## src/rtl/tl_ul_arb2.sv

```systemverilog
// 2:1 TL-UL arbiter: round-robin on channel A with valid-stability lock,
// channel D routed back by the source-ID tag bit, per-master in-flight tracking.
module tl_ul_arb2_cnt #(
  parameter int MAX_OUT = 4,
  parameter int CW      = $clog2(MAX_OUT + 1)
) (
  input  logic          clock,
  input  logic          reset_n,
  input  logic          i_inc,
  input  logic          i_dec,
  output logic [CW-1:0] o_cnt,
  output logic          o_underflow
);
  logic [CW-1:0] r_cnt;

  // A response with nothing outstanding is a protocol error; the count holds at 0.
  assign o_underflow = i_dec && (r_cnt == '0);
  assign o_cnt       = r_cnt;

  always_ff @(posedge clock or negedge reset_n) begin
    if (!reset_n)                              r_cnt <= '0;
    else if (i_inc && !i_dec)                  r_cnt <= r_cnt + CW'(1);
    else if (i_dec && !i_inc && r_cnt != '0)   r_cnt <= r_cnt - CW'(1);
  end
endmodule

module tl_ul_arb2 #(
  parameter int SRC_W   = 2,
  parameter int MAX_OUT = 4
) (
  input  logic             clock,
  input  logic             reset_n,
  // master 0
  input  logic             m0_a_valid,
  output logic             m0_a_ready,
  input  logic [2:0]       m0_a_opcode,
  input  logic [2:0]       m0_a_param,
  input  logic [1:0]       m0_a_size,
  input  logic [SRC_W-1:0] m0_a_source,
  input  logic [31:0]      m0_a_address,
  input  logic [3:0]       m0_a_mask,
  input  logic [31:0]      m0_a_data,
  output logic             m0_d_valid,
  input  logic             m0_d_ready,
  output logic [2:0]       m0_d_opcode,
  output logic [1:0]       m0_d_param,
  output logic [1:0]       m0_d_size,
  output logic [SRC_W-1:0] m0_d_source,
  output logic [31:0]      m0_d_data,
  output logic             m0_d_denied,
  output logic             m0_d_corrupt,
  // master 1
  input  logic             m1_a_valid,
  output logic             m1_a_ready,
  input  logic [2:0]       m1_a_opcode,
  input  logic [2:0]       m1_a_param,
  input  logic [1:0]       m1_a_size,
  input  logic [SRC_W-1:0] m1_a_source,
  input  logic [31:0]      m1_a_address,
  input  logic [3:0]       m1_a_mask,
  input  logic [31:0]      m1_a_data,
  output logic             m1_d_valid,
  input  logic             m1_d_ready,
  output logic [2:0]       m1_d_opcode,
  output logic [1:0]       m1_d_param,
  output logic [1:0]       m1_d_size,
  output logic [SRC_W-1:0] m1_d_source,
  output logic [31:0]      m1_d_data,
  output logic             m1_d_denied,
  output logic             m1_d_corrupt,
  // shared slave port
  output logic             s_a_valid,
  input  logic             s_a_ready,
  output logic [2:0]       s_a_opcode,
  output logic [2:0]       s_a_param,
  output logic [1:0]       s_a_size,
  output logic [SRC_W:0]   s_a_source,
  output logic [31:0]      s_a_address,
  output logic [3:0]       s_a_mask,
  output logic [31:0]      s_a_data,
  input  logic             s_d_valid,
  output logic             s_d_ready,
  input  logic [2:0]       s_d_opcode,
  input  logic [1:0]       s_d_param,
  input  logic [1:0]       s_d_size,
  input  logic [SRC_W:0]   s_d_source,
  input  logic [31:0]      s_d_data,
  input  logic             s_d_denied,
  input  logic             s_d_corrupt,
  output logic             busy,
  output logic             err
);
  localparam int CW = $clog2(MAX_OUT + 1);
  localparam logic [CW-1:0] MAX_C = CW'(MAX_OUT);

  logic          r_lock, r_lock_id, r_prio, r_err;
  logic [CW-1:0] w_cnt0, w_cnt1;
  logic          w_uf0, w_uf1;
  logic          w_elig0, w_elig1, w_grant, w_sel_elig;
  logic          w_a_fire, w_d_fire, w_route;

  assign w_elig0 = m0_a_valid && (w_cnt0 < MAX_C);
  assign w_elig1 = m1_a_valid && (w_cnt1 < MAX_C);

  always_comb begin
    w_grant = r_prio;
    if (r_lock)                     w_grant = r_lock_id;
    else if (w_elig0 && !w_elig1)   w_grant = 1'b0;
    else if (w_elig1 && !w_elig0)   w_grant = 1'b1;
  end

  // Gated by reset_n so the shared port goes quiet the instant reset asserts.
  assign w_sel_elig = w_grant ? w_elig1 : w_elig0;
  assign s_a_valid  = w_sel_elig && reset_n;
  assign w_a_fire   = s_a_valid && s_a_ready;
  assign m0_a_ready = w_a_fire && !w_grant;
  assign m1_a_ready = w_a_fire &&  w_grant;

  assign s_a_opcode  = w_grant ? m1_a_opcode  : m0_a_opcode;
  assign s_a_param   = w_grant ? m1_a_param   : m0_a_param;
  assign s_a_size    = w_grant ? m1_a_size    : m0_a_size;
  assign s_a_source  = {w_grant, (w_grant ? m1_a_source : m0_a_source)};
  assign s_a_address = w_grant ? m1_a_address : m0_a_address;
  assign s_a_mask    = w_grant ? m1_a_mask    : m0_a_mask;
  assign s_a_data    = w_grant ? m1_a_data    : m0_a_data;

  assign w_route    = s_d_source[SRC_W];
  assign m0_d_valid = s_d_valid && !w_route;
  assign m1_d_valid = s_d_valid &&  w_route;
  assign s_d_ready  = w_route ? m1_d_ready : m0_d_ready;
  assign w_d_fire   = s_d_valid && s_d_ready;

  assign m0_d_opcode  = s_d_opcode;   assign m1_d_opcode  = s_d_opcode;
  assign m0_d_param   = s_d_param;    assign m1_d_param   = s_d_param;
  assign m0_d_size    = s_d_size;     assign m1_d_size    = s_d_size;
  assign m0_d_source  = s_d_source[SRC_W-1:0];
  assign m1_d_source  = s_d_source[SRC_W-1:0];
  assign m0_d_data    = s_d_data;     assign m1_d_data    = s_d_data;
  assign m0_d_denied  = s_d_denied;   assign m1_d_denied  = s_d_denied;
  assign m0_d_corrupt = s_d_corrupt;  assign m1_d_corrupt = s_d_corrupt;

  tl_ul_arb2_cnt #(.MAX_OUT(MAX_OUT), .CW(CW)) u_cnt0 (
    .clock(clock), .reset_n(reset_n),
    .i_inc(w_a_fire && !w_grant), .i_dec(w_d_fire && !w_route),
    .o_cnt(w_cnt0), .o_underflow(w_uf0)
  );
  tl_ul_arb2_cnt #(.MAX_OUT(MAX_OUT), .CW(CW)) u_cnt1 (
    .clock(clock), .reset_n(reset_n),
    .i_inc(w_a_fire && w_grant), .i_dec(w_d_fire && w_route),
    .o_cnt(w_cnt1), .o_underflow(w_uf1)
  );

  // Lock holds a stalled grant so an offered request is never withdrawn.
  always_ff @(posedge clock or negedge reset_n) begin
    if (!reset_n) begin
      r_lock    <= 1'b0;
      r_lock_id <= 1'b0;
      r_prio    <= 1'b0;
      r_err     <= 1'b0;
    end else begin
      r_lock    <= s_a_valid && !s_a_ready;
      r_lock_id <= w_grant;
      if (w_a_fire) r_prio <= ~w_grant;
      if (w_uf0 || w_uf1 || (w_a_fire && s_a_size > 2'd2)) r_err <= 1'b1;
    end
  end

  assign busy = (w_cnt0 != '0) || (w_cnt1 != '0);
  assign err  = r_err;
endmodule
```

## config.mk

```make
export PLATFORM = asap7
export DESIGN_NAME = tl_ul_arb2
export DESIGN_NICKNAME = d
export VERILOG_FILES = /design/src/rtl/tl_ul_arb2.sv
export SDC_FILE = /design/constraint.sdc
export NUM_CORES = 1
export LEC_CHECK = 0
export BUFFER_PORTS_ARGS = -buffer_cell BUFx3_ASAP7_75t_R
export CAP_MARGIN = 10
export CORE_MARGIN = 2
export CORE_UTILIZATION = 37
export CORNER = BC
export CTS_BUF_LIST = BUFx2_ASAP7_75t_R
export CTS_CLUSTER_SIZE = 10
export DETAILED_ROUTE_END_ITERATION = 10
export GPL_TIMING_DRIVEN = 0
export PLACE_DENSITY_LB_ADDON = 0.08
export SLEW_MARGIN = 20
export SYNTH_ARGS = -nofsm -noshare
export SYNTH_HDL_FRONTEND = slang
export SYNTH_SLANG_ARGS = --single-unit
```

## constraint.sdc

```tcl
# times in ps, capacitances in fF
create_clock -name clock -period 462 [get_ports clock]
set_input_delay 23.1 -clock clock [delete_from_list [all_inputs] [get_ports clock]]
set_output_delay 23.1 -clock clock [all_outputs]
set_load 1 [all_outputs]
```

; Yosys cells after proc, flatten, opt, wreduce, memory -nomap -nowiden
; Index checks and enable logic that the tools add are counted.
[word_totals]
output_inout_bits = 173
ff_bits = 10
input_bits = 208
elab_cells = 71
[op_classes]
addsub = 4
n_lt_le_gt_ge = 3
n_mux = 16
n_reduce_logical = 41
n_bitwise = 1
[ops]
columns = operator, count
row1 = $mux W32, 2
row2 = $logic_and A1 B1 Y1, 23
row3 = $mux W3, 6
row4 = $logic_not A1 Y1, 9
row5 = $add A3 B1 Y3 const B, 2
row6 = $logic_not A3 Y1, 2
row7 = $lt A3 B3 Y1 const B, 2
row8 = $reduce_bool A3 Y1, 2
row9 = $sub A3 B1 Y3 const B, 2
row10 = $mux W1, 5
row11 = $mux W2, 2
row12 = $mux W4, 1
row13 = $reduce_bool A2 Y1, 2
row14 = $logic_or A1 B1 Y1, 3
row15 = $gt A2 B2 Y1 const B, 1
row16 = $not A1 Y1, 1

; Logic depth before layout (Yosys ltp)
; Gate-level depths: netlist of run 1.
[logic_depth]
depth_word = 16
ltp_mapped = 9
mapped_depth_nobuf = 6

; By module
; Synthesis of run 1 repeated with hierarchy kept, for this count alone.
[hier_totals]
hier_cells = 355
area_unflattened_um2 = 35.182
[modules_own_cells]
columns = module, cells_per_inst, seq_area_each_um2, instances, area_per_inst_um2
row1 = tl_ul_arb2, 303, 1.516, 1, 28.562
row2 = tl_ul_arb2_cnt, 26, 1.137, 2, 3.310

; Worst setup path after synthesis of run 1
; Ideal clock, no wire load.
[synth_path]
path_kind = register -> output
startpoint = register u_cnt0.r_cnt[2] (netlist: u_cnt0.o_cnt[2])
endpoint = output s_a_address[0]
t_arrival_ps = 186.9
stages_incl_launch_ff = 10
path_slack_ps = 252.0
path_buffers = 3
t_required_ps = 438.9
cell_sequence = DFFASRHQNx1 -> BUFx6f -> AO21x1 -> OA211x2 -> OR2x2 -> BUFx6f -> INVx8 -> BUFx6f -> AND2x2 -> AO21x2
[synth_between]
elab_chain_cells = 8
word_cells_on_any_way = 9
cone_classes = order compare: 1 / mux: 4 / reduce/logical: 4
[synth_rtl]
columns = item, line
row1 = "start, declared", 14  ; logic [CW-1:0] r_cnt;
row2 = "start signal, assigned", 22  ; else if (i_inc && !i_dec) r_cnt <= r_cnt + CW'(1);
row3 = "start signal, assigned", 23  ; else if (i_dec && !i_inc && r_cnt != '0) r_cnt <= r_cnt - CW'(1);
row4 = $lt A3 B3 Y1 *, 102  ; assign w_elig0 = m0_a_valid && (w_cnt0 < MAX_C);
row5 = $logic_and A1 B1 Y1 *, 102
row6 = $logic_not A1 Y1, 109  ; else if (w_elig1 && !w_elig0) w_grant = 1'b1;
row7 = $logic_and A1 B1 Y1, 109
row8 = $mux W1, 109
row9 = $mux W1 *, 108  ; else if (w_elig0 && !w_elig1) w_grant = 1'b0;
row10 = $mux W1 *, 107  ; if (r_lock) w_grant = r_lock_id;
row11 = $mux W32 *, 123  ; assign s_a_address = w_grant ? m1_a_address : m0_a_address;
row12 = "end, declared", 78  ; output logic [31:0] s_a_address,
; Mark *: on every way between the ends. The rest lies on a longest branch, timed or not.

; Worst setup path in the final report of run 1
[layout_path]
startpoint = register u_cnt0.r_cnt[2] (netlist: u_cnt0.o_cnt[2])
endpoint = output s_a_source[1]
[layout_between]
elab_chain_cells = 8
word_cells_on_any_way = 9
cone_classes = order compare: 1 / mux: 4 / reduce/logical: 4
[layout_rtl]
columns = item, line
row1 = $lt A3 B3 Y1 *, 102
row2 = $logic_and A1 B1 Y1 *, 102
row3 = $logic_not A1 Y1, 109
row4 = $logic_and A1 B1 Y1, 109
row5 = $mux W1, 109
row6 = $mux W1 *, 108
row7 = $mux W1 *, 107
row8 = $mux W2 *, 122  ; assign s_a_source = {w_grant, (w_grant ? m1_a_source : m0_a_source)};
row9 = "end, declared", 77  ; output logic [SRC_W:0] s_a_source,
; Marked as above.

==> results by group, run 1 <==
Clock network
  – Post_cts resized: 0
  – Post-CTS Setup Bufs: 0
  – Cts hold-fix bufs: 1
  – Root Buffer: BUFx2
  – CTS tree: built
  – Clock slew at reported path FFs: 15 ps
  – Clock tree buffer depth: 2
  – H-tree depth: 1
  – TritonCTS Buffers: 3
  – CTS sink cnt: 10
  – Skew-Pair Late Insertion Delay: 30 ps

Routing
  – Routed Antenna Nets: 0
  – DRT iter0 DRCs: 53
  – First drt pass iteration count: 2
  – Wire per inst: 2.78 um
  – Vias per Instance: 5.83
  – DRC: 0
  – Via Count: 4464
  – DRT Wirelength: 2130 um

Power
  – Pwr dens: 9460 mW/mm2
  – Tot Pwr: 0.631 mW
  – Peak supply drop: 2.55 mV
  – Leak: 47.0 nW

Global routing
  – Largest net degree at the start of global routing: 16
  – GRT Resource Usage Total: 0.129
  – First-pass GRT wire length: 2880 um
  – Grt total ovfl: 0
  – Number of global-route vias before repair: 4316

Critical path
  – CP Launch Type: flop
  – CP arrival: 247 ps
  – Nature of the critical path endpoint: output pin
  – Required @ worst endpoint: 439 ps
  – Kind of critical path: reg -> out
  – Worst-path fanout max: 10

Yosys
  – Mapped Cells: 345
  – Seq/Total Area, Yosys: 0.110
  – Warnings from Yosys: 1
  – Syn avg cell area: 0.100 um2
  – Top FF cell, synth: DFFASRHQNx1
  – Mapped Area: 34.5 um2
  – Yosys reg bits: 10
  – Post-synth cell types: 30
  – FFs w/ async S/R, synth: 1.00

STA
  – Setup violators final: 0
  – F_max: 3.71 GHz
  – Post-route setup TNS: 0 ps
  – Final period util: 0.584
  – Slew HR: 0.873
  – Clock skew: 1.57 ps
  – RSZ-0062 raised after global routing: no
  – Hold Vio Cnt, Final: 0
  – Worst-margin pin slew: 40.6 ps
  – Final Max Tran Viols: 0
  – Final Critical Period: 270 ps

Floorplanning
  – Row count: 35
  – I/O Pins: 381
  – CORE AREA: 90.3 um2
  – Area of the die: 186 um2
  – Die Ht: 13.7 um
  – Die width: 13.7 um
  – Initial Util: 0.382

Placed design
  – Post-DP HPWL: 2030 um
  – I/O Buffers: 337
  – Global placement routability congestion: 0.593

Job
  – Max-cap violations: 0

Outcome
  – Status: complete, no violations

Layout
  – Layout cell share with drive strength beyond 1: 0.898
  – Layout Nets: 905
  – # fillers: 530
  – Area added between synthesis and finish: 93.5%
  – # diodes: 0

Worst hold path
  – Worst Hold Class: in -> async
-- synth_stat cells (2+ instances only) --
master / number / area share
AND2x2: 84 / 0.21
XNOR2x2: 2 / 0.0093
AND4x1: 3 / 0.0089
OR2x2: 2 / 0.0051
NAND3x1: 2 / 0.0093
AOI21x1: 4 / 0.014
NAND2x1: 5 / 0.013
NOR2x1: 2 / 0.0051
AND3x1: 8 / 0.020
BUFx2: 93 / 0.20
OAI21x1: 2 / 0.0068
AO21x2: 78 / 0.23
BUFx6f: 12 / 0.051
OA21x2: 3 / 0.0089
OA211x2: 3 / 0.010
OR3x1: 3 / 0.0076
DFFASRHQNx1: 10 / 0.11
AOI22x1: 2 / 0.0085
INVx1: 11 / 0.014
AO21x1: 6 / 0.015
-- cells in the final DEF, fill, tap and decap left out, types with 3 or more instances in the layout --
cell type / instances
INVx1: 11
TIEHIx1: 10
OA211x2: 3
AOI21x1: 4
DFFASRHQNx1: 10
AO21x1: 6
AND2x2: 84
BUFx6f: 12
AO21x2: 78
BUFx2: 97
OA21x2: 3
NAND2x1: 5
BUFx3: 338
OR3x1: 3
AND4x1: 3
AND3x1: 8
-- registers in the layout, indices dropped and copies added (netlist names) --
signal and flops:
r_prio 1, u_cnt1.o_cnt 3, u_cnt0.o_cnt 3, err 1, r_lock_id 1, r_lock 1
-- worst max-delay path: stages, from the launching register on --
cell	delay, ps
DFFASRHQNx1	44
BUFx6f	18
AO21x1	15
OA211x2	32
OR2x2	21
BUFx6f	16
INVx8	10
BUFx6f	16
AND2x2	16
AO21x2	11
BUFx3	13
-- cell families (layout without fill, tap and decap cells) --
family	Yosys count	in the layout	synth area share
buf+inv	119	461	0.276
simple gates	111	111	0.289
compound gates	101	101	0.310
flops	10	10	0.110
xor+xnor	3	3	0.0139
other cells	1	10	0.00127
-- worst paths after layout --
kind / startpoint / endpoint / slack [ps] / depth (start not counted)
min in group clock: s_a_ready / r_lock / 9 / 3
setup / recovery: u_cnt0.o_cnt[2] / s_a_source[1] / 192 / 10
setup reg to reg: u_cnt0.o_cnt[2] / err / 256 / 9
hold reg to reg: r_prio / r_prio / 47 / 1
max in group asynchronous: reset_n / u_cnt1.o_cnt[1] / 447 / 2
hold / removal: reset_n / err / 1 / 2
-- where the power goes --
part	internal [mW]	leakage, nW	switching (mW)
Combinational	0.351	45.7	0.201
Sequential	0.0459	1.16	0.0124
Clock	0.00939	0.163	0.0117
-- cell type report --
class | instances | area, um2 | share of cell area
Clock buffer | 3 | 0.219 | 0.00328
Timing Repair Buffer | 338 | 29.6 | 0.443
Tap cell | 70 | 2.04 | 0.0306
Buffer | 107 | 8.88 | 0.133
Sequential cell | 10 | 3.79 | 0.0568
Inverter | 12 | 0.627 | 0.00939
Tie cell | 10 | 0.437 | 0.00655
Clock inverter | 1 | 0.0583 | 0.000874
Multi-Input combinational cell | 215 | 21.2 | 0.317
-- through the flow --
| step | area [um2] | utilization | cells | hold WS [ps] | setup WS, ps |
|---|---|---|---|---|---|
| floorplan | 34.9 | - | 354 | 6.20 | 252 |
| global placement | 66.4 | 0.735 | 761 | 27.4 | 230 |
| detailed placement | 66.4 | 0.735 | 761 | 27.6 | 229 |
| CTS | 66.8 | 0.739 | 766 | 1.86 | 193 |
| global route | 66.8 | 0.739 | 766 | 0.574 | 185 |
| finish | 66.8 | 0.739 | 766 | 1.16 | 192 |
-- per-layer routing --
layer	GRT usage	wire (um)	vias up
M1	-	-	1738
M2	0.177	473	1982
M3	0.222	768	529
M4	0.176	598	215
M5	0.0776	286	0
M6	0	0	0
M7	0	0	-
(Power assumes the default switching activity.)
==> run 2: changes to the inputs <==
--- a/config.mk
+++ b/config.mk
@@ -8,7 +8,7 @@
 export BUFFER_PORTS_ARGS = -buffer_cell BUFx3_ASAP7_75t_R
 export CAP_MARGIN = 10
 export CORE_MARGIN = 2
-export CORE_UTILIZATION = 37
+export CORE_UTILIZATION = 31
 export CORNER = BC
 export CTS_BUF_LIST = BUFx2_ASAP7_75t_R
 export CTS_CLUSTER_SIZE = 10
==> constraint.sdc (replaced) <==
# times in ps, capacitances in fF
create_clock -name clock -period 230 [get_ports clock]
set_input_delay 11.5 -clock clock [delete_from_list [all_inputs] [get_ports clock]]
set_output_delay 11.5 -clock clock [all_outputs]
set_load 1 [all_outputs]
==> results by group, run 2 (same netlist as run 1, synthesis figures left out) <==
Power
  – Combinational share of power: 0.896 (was 0.874)
  – Internal: 1.01 mW (was 0.406 mW)
  – Leak: 55.5 nW (was 47.0 nW)
  – Clk pwr share: 0.028 (was 0.033)
  – Sequential power share: 0.075 (was 0.092)
  – Switching Fraction: 0.343 (was 0.357)
  – Pwr dens: 20900 mW/mm2 (was 9460 mW/mm2)
  – Psw: 0.527 mW (was 0.225 mW)
  – Peak supply drop: 7.68 mV (was 2.55 mV)

STA
  – Final Max Tran Viols: 0 (unchanged)
  – Worst-margin pin slew: 41.3 ps (was 40.6 ps)
  – F_max: 4.06 GHz
  – Final period util: 1.07
  – Clock skew: 1.63 ps (was 1.57 ps)
  – Setup WS post-layout: -16.5 ps (was 192 ps)
  – Setup violators final: 78 (was 0)
  – Min Hold Slack: 7.09 ps (was 1.16 ps)
  – Hold Vio Cnt, Final: 0 (unchanged)
  – Final Critical Period: 246 ps
  – RSZ-0062 raised after global routing: yes (was no)
  – Slew HR: 0.871 (was 0.873)

Routing
  – DRT iter0 DRCs: 31 (was 53)
  – DRT Wirelength: 2250 um (was 2130 um)
  – M4 Wirelength: 520 um (was 598 um)
  – Via Count: 4721 (was 4464)
  – DRC: 0 (unchanged)
  – Vias per Instance: 5.95 (was 5.83)
  – First drt pass iteration count: 3 (was 2)
  – Wl on M2: 574 um (was 473 um)
  – M3 WL post-DR: 846 um (was 768 um)
  – Wire per inst: 2.83 um (was 2.78 um)
  – Routed Antenna Nets: 0 (unchanged)

Layout
  – # fillers: 601 (was 530)
  – Layout cell share with drive strength beyond 1: 0.901 (was 0.898)
  – Non-filler instance count after layout: 793 (was 766)
  – Area added between synthesis and finish: 113% (was 93.5%)
  – Layout Nets: 926 (was 905)
  – Commonest non-fill, non-tap cell in the layout: BUFx3 (unchanged)
  – Most frequent cells in the layout: BUFx3, BUFx2, AO21x2, AND2x2, AND2x4 (was BUFx3, BUFx2, AND2x2, AO21x2, BUFx6f)
  – # diodes: 0 (unchanged)

Clock network
  – Root Buffer: BUFx2 (unchanged)
  – H-tree depth: 1 (unchanged)
  – CTS tree: built (unchanged)
  – Skew-Pair Late Insertion Delay: 30 ps (about the same)
  – Clock slew at reported path FFs: 16 ps (was 15 ps)
  – CTS sink cnt: 10 (unchanged)
  – TritonCTS Buffers: 3 (unchanged)
  – Clock tree buffer depth: 2 (unchanged)

Placed design
  – Placed Instances: 767 (was 761)
  – Post-DP HPWL: 2030 um (about the same)
  – Global placement routability congestion: 0.580 (was 0.593)
  – I/O Buffers: 337 (unchanged)
  – Pre-CTS WS: 8.72 ps (was 229 ps)

Floorplanning
  – CORE AREA: 107 um2 (was 90.3 um2)
  – Die width: 14.5 um (was 13.7 um)
  – Area of the die: 212 um2 (was 186 um2)
  – Row count: 38 (was 35)
  – I/O Pins: 381 (unchanged)
  – Initial Util: 0.321 (was 0.382)
  – Die Ht: 14.5 um (was 13.7 um)

Critical path
  – Worst-path fanout max: 8 (was 10)
  – CP Launch Type: flop (unchanged)
  – Nature of the critical path endpoint: output pin (unchanged)
  – Worst Reg-to-Reg Cells: 11 (was 9)
  – Required @ worst endpoint: 219 ps (was 439 ps)
  – CP arrival: 235 ps (was 247 ps)
  – Kind of critical path: reg -> out (unchanged)

Job
  – Max-cap violations: 0 (unchanged)

Global routing
  – First-pass GRT wire length: 2950 um (was 2880 um)
  – Grt total ovfl: 0 (unchanged)
  – GRT Resource Usage Total: 0.116 (was 0.129)
  – Number of global-route vias before repair: 4378 (was 4316)
  – Largest net degree at the start of global routing: 11 (was 16)

Outcome
  – Failing checks: setup timing
  – Status: finished, violations left (was complete, no violations)

Worst hold path
  – Worst Hold Class: in -> reg (was in -> async)
  – Hold Path Depth: 3
[run 2: cell count changes in the layout (fill, tap and decap cells not counted)]
cell,previous run,this run
AND2x4,0,36
BUFx4f,0,2
BUFx6f,12,8
BUFx12f,1,17
BUFx2,97,96
INVx11,0,1
BUFx3,338,344
INVx6,0,1
AND2x2,84,48
[run 2: power by group through the flow]
stage               Clock [mW]  Combinational, mW  Sequential [mW]
CTS                     0.0443               1.13            0.116
global route            0.0459               1.43            0.117
detailed placement           0               1.12            0.118
global placement             0               1.11            0.117
finish                  0.0435               1.38            0.116
floorplan                    0              0.660            0.115
[run 2: area by class of cell]
cell class / count / area [um2] / area share
Buffer: 106 / 10.2 / 0.139
Clock buffer: 3 / 0.219 / 0.00297
Clock inverter: 1 / 0.0583 / 0.000792
Inverter: 12 / 0.627 / 0.00851
Multi-Input combinational cell: 215 / 23.3 / 0.316
Sequential cell: 10 / 3.79 / 0.0515
Tap cell: 76 / 2.22 / 0.0301
Tie cell: 10 / 0.437 / 0.00594
Timing Repair Buffer: 358 / 32.5 / 0.442
Timing Repair inverter: 2 / 0.306 / 0.00416
[run 2: metal layers]
metal,up-vias,part of all wire,GRT usage
M1,1780,-,-
M2,2196,0.26,0.167
M3,539,0.38,0.194
M4,204,0.23,0.139
M5,2,0.14,0.0843
M6,0,0,0
M7,-,0,0
[run 2: critical path, cell delays in order (launching register included)]
cell	delay [ps]
DFFASRHQNx1	39
BUFx3	18
NAND2x2	12
OA211x2	23
OR2x2	18
BUFx12f	17
INVx11	11
BUFx12f	16
AND2x4	13
AO21x2	17
BUFx3	13
[run 2: timing repair]
item,4_1_cts,5_1_grt
setup buffers,3,7
pin swaps,1,22
gates cloned,0,10
setup endpoints to repair,79,79
endpoints found under the hold margin,11,0
hold buffers,3,0
gates resized for setup,0,85
[run 2: worst paths after layout]
kind	start	endpoint	slack, ps
min	reset_n	r_lock	7
min in group asynchronous	reset_n	u_cnt1.o_cnt[0]	9
max reg2reg	u_cnt1.o_cnt[2]	err	8
max in group asynchronous	reset_n	u_cnt0.o_cnt[1]	208
min reg2reg	u_cnt0.o_cnt[0]	u_cnt0.o_cnt[2]	53
max	u_cnt1.o_cnt[2]	s_a_data[30]	-16
[run 2: through the flow]
stage               cell area (um2)  TNS, ps  total power, mW   util
floorplan                      34.9        0            0.775      -
global placement               66.6        0             1.23  0.620
detailed placement             66.6        0             1.24  0.620
CTS                            67.3    -1149             1.29  0.627
global route                   73.6    -1573             1.59  0.685
finish                         73.6    -1022             1.54  0.685
==> run 3: changes to the inputs <==
--- a/config.mk
+++ b/config.mk
@@ -6,9 +6,9 @@
 export NUM_CORES = 1
 export LEC_CHECK = 0
 export BUFFER_PORTS_ARGS = -buffer_cell BUFx3_ASAP7_75t_R
-export CAP_MARGIN = 10
+export CAP_MARGIN = 20
 export CORE_MARGIN = 2
-export CORE_UTILIZATION = 31
+export CORE_UTILIZATION = 34
 export CORNER = BC
 export CTS_BUF_LIST = BUFx2_ASAP7_75t_R
 export CTS_CLUSTER_SIZE = 10
==> constraint.sdc (replaced) <==
# times in ps, capacitances in fF
create_clock -name clock -period 271 [get_ports clock]
set_input_delay 13.55 -clock clock [delete_from_list [all_inputs] [get_ports clock]]
set_output_delay 13.55 -clock clock [all_outputs]
set_load 1 [all_outputs]
==> results by group, run 3 (same netlist as run 1, synthesis figures left out) <==
Clock network
  – Post-CTS Setup Bufs: 0 (was 3)
  – Clock slew at reported path FFs: 15 ps (was 16 ps)
  – Clock tree buffer depth: 2 (unchanged)
  – CTS sink cnt: 10 (unchanged)
  – TritonCTS Buffers: 3 (unchanged)
  – CTS tree: built (unchanged)
  – Skew-Pair Late Insertion Delay: 29 ps (was 30 ps)
  – Post_cts resized: 0 (unchanged)
  – H-tree depth: 1 (unchanged)
  – Root Buffer: BUFx2 (unchanged)

Critical path
  – Worst Setup SP: u_cnt0.o_cnt[2] (was u_cnt1.o_cnt[2])
  – Cell mode on critical path: BUFx6f
  – CP Launch Type: flop (unchanged)
  – Crit path cell chain: BUFx6f -> AO21x1 -> OA211x2 -> OR2x2 -> BUFx6f -> INVx8 -> BUFx6f -> AND2x2 -> AO21x2 -> BUFx3 (was BUFx3 -> NAND2x2 -> OA211x2 -> OR2x2 -> BUFx12f -> INVx11 -> BUFx12f -> AND2x4 -> AO21x2 -> BUFx3)
  – Slowest cell on the critical path: DFFASRHQNx1 (unchanged)
  – Nature of the critical path endpoint: output pin (unchanged)
  – Worst-path fanout max: 10 (was 8)
  – Critical R2R Launch: u_cnt0.o_cnt[2] (was u_cnt1.o_cnt[2])
  – Required @ worst endpoint: 257 ps (was 219 ps)
  – Worst Setup EP: s_a_address[5] (was s_a_data[30])
  – Kind of critical path: reg -> out (unchanged)
  – RR Endpoint: err (unchanged)
  – Flop-to-flop setup slack: 64 ps (was 8 ps)
  – Worst Reg-to-Reg Cells: 9 (was 11)
  – CP arrival: 247 ps (was 235 ps)
  – Slowest cell delay on critical path: 43 ps (was 39 ps)

Global routing
  – GRT Resource Usage Total: 0.124 (was 0.116)
  – First-pass GRT wire length: 2920 um (was 2950 um)
  – Largest net degree at the start of global routing: 12 (was 11)
  – Grt total ovfl: 0 (unchanged)
  – Number of global-route vias before repair: 4389 (was 4378)

STA
  – Setup violators final: 0 (was 78)
  – Hold Vio Cnt, Final: 0 (unchanged)
  – Post-route setup TNS: 0 ps (was -1022 ps)
  – F_max: 3.84 GHz
  – RSZ-0062 raised after global routing: no (was yes)
  – Final Critical Period: 261 ps
  – Worst-margin pin slew: 40.8 ps (was 41.3 ps)
  – Final Max Tran Viols: 0 (unchanged)
  – Final period util: 0.962
  – Clock skew: 1.58 ps (was 1.63 ps)
  – Slew HR: 0.872 (was 0.871)
  – Setup WS post-layout: 10.3 ps (was -16.5 ps)

Floorplanning
  – Initial Util: 0.355 (was 0.321)
  – Die Ht: 14.1 um (was 14.5 um)
  – Die width: 14.1 um (was 14.5 um)
  – Area of the die: 198 um2 (was 212 um2)
  – I/O Pins: 381 (unchanged)
  – CORE AREA: 97.1 um2 (was 107 um2)
  – Row count: 36 (was 38)

Placed design
  – Post-DP HPWL: 2050 um (was 2030 um)
  – I/O Buffers: 337 (unchanged)
  – Pre-CTS WS: 46.4 ps (was 8.72 ps)
  – Global placement routability congestion: 0.603 (was 0.580)

Routing
  – DRC: 0 (unchanged)
  – Vias per Instance: 5.98 (was 5.95)
  – DRT iter0 DRCs: 28 (was 31)
  – First drt pass iteration count: 2 (was 3)
  – Wire per inst: 2.81 um (was 2.83 um)
  – Via Count: 4602 (was 4721)
  – DRT Wirelength: 2160 um (was 2250 um)
  – Routed Antenna Nets: 0 (unchanged)

Layout
  – Layout Nets: 907 (was 926)
  – Layout cell share with drive strength beyond 1: 0.898 (was 0.901)
  – Commonest non-fill, non-tap cell in the layout: BUFx3 (unchanged)
  – # diodes: 0 (unchanged)
  – Area added between synthesis and finish: 94.1% (was 113%)
  – Most frequent cells in the layout: BUFx3, BUFx2, AND2x2, AO21x2, BUFx6f (was BUFx3, BUFx2, AO21x2, AND2x2, AND2x4)

Outcome
  – Status: complete, no violations (was finished, violations left)

Power
  – Pwr dens: 16100 mW/mm2 (was 20900 mW/mm2)
  – Leak: 47.1 nW (was 55.5 nW)
  – Peak supply drop: 4.95 mV (was 7.68 mV)

Worst hold path
  – Worst Hold Class: in -> reg (unchanged)

Job
  – Max-cap violations: 0 (unchanged)
==> run 3: how the worst min path moves through the flow <==
stage	slack [ps]	cells past startpoint	start	end
final	10	3	reset_n	r_lock
after global routing	9	3	reset_n	r_lock
after floorplan	-3	0	reset_n	err
after CTS	9	3	reset_n	r_lock
after global placement	18	1	reset_n	err
after detailed placement	18	1	reset_n	err
==> run 3: area by class of cell <==
type / count / area (um2)
clock inverter: 1 / 0.0583
inverter: 12 / 0.627
tie: 10 / 0.437
timing repair buffer: 340 / 29.7
clock buffer: 3 / 0.219
fill: 553 / 30.1
multi-input combinational: 215 / 21.2
sequential: 10 / 3.79
buffer: 107 / 8.88
tap: 72 / 2.10
==> run 3: repair_timing <==
item                                    in CTS  in global routing
hold buffers                                 3                  0
endpoints found under the setup margin       0                  0
endpoints found under the hold margin       11                  0
==> run 3: metal layers <==
metal | vias to the layer above | routed length [um] | track usage
M6 | 0 | 0 | 0
M3 | 560 | 769 | 0.203
M5 | 2 | 321 | 0.0953
M7 | - | 0 | 0
M4 | 220 | 564 | 0.154
M2 | 2078 | 507 | 0.175
M1 | 1742 | - | -
==> run 3: through the flow <==
| stage | hold slack, ps | instance area [um2] | util | std cells | power (mW) |
|---|---|---|---|---|---|
| floorplan | -3.35 | 34.9 | - | 354 | 0.658 |
| global placement | 17.9 | 66.5 | 0.685 | 763 | 1.04 |
| detailed placement | 17.6 | 66.5 | 0.685 | 763 | 1.05 |
| CTS | 8.98 | 67.0 | 0.690 | 770 | 1.09 |
| global route | 8.59 | 67.0 | 0.690 | 770 | 1.12 |
| finish | 9.96 | 67.0 | 0.690 | 770 | 1.08 |
==> run 3: critical path, delay by kind of cell, from the launching register on <==
family	cells	cell delay, ps
buffers and inverters	5	73
AO/OA/AOI/OAI	3	58
flip-flops	1	43
AND/OR/NAND/NOR	2	36
==> run 3: power by group <==
part | switching, mW | internal [mW]
clock | 0.0204 | 0.0160
sequential | 0.0211 | 0.0781
combinational | 0.344 | 0.598
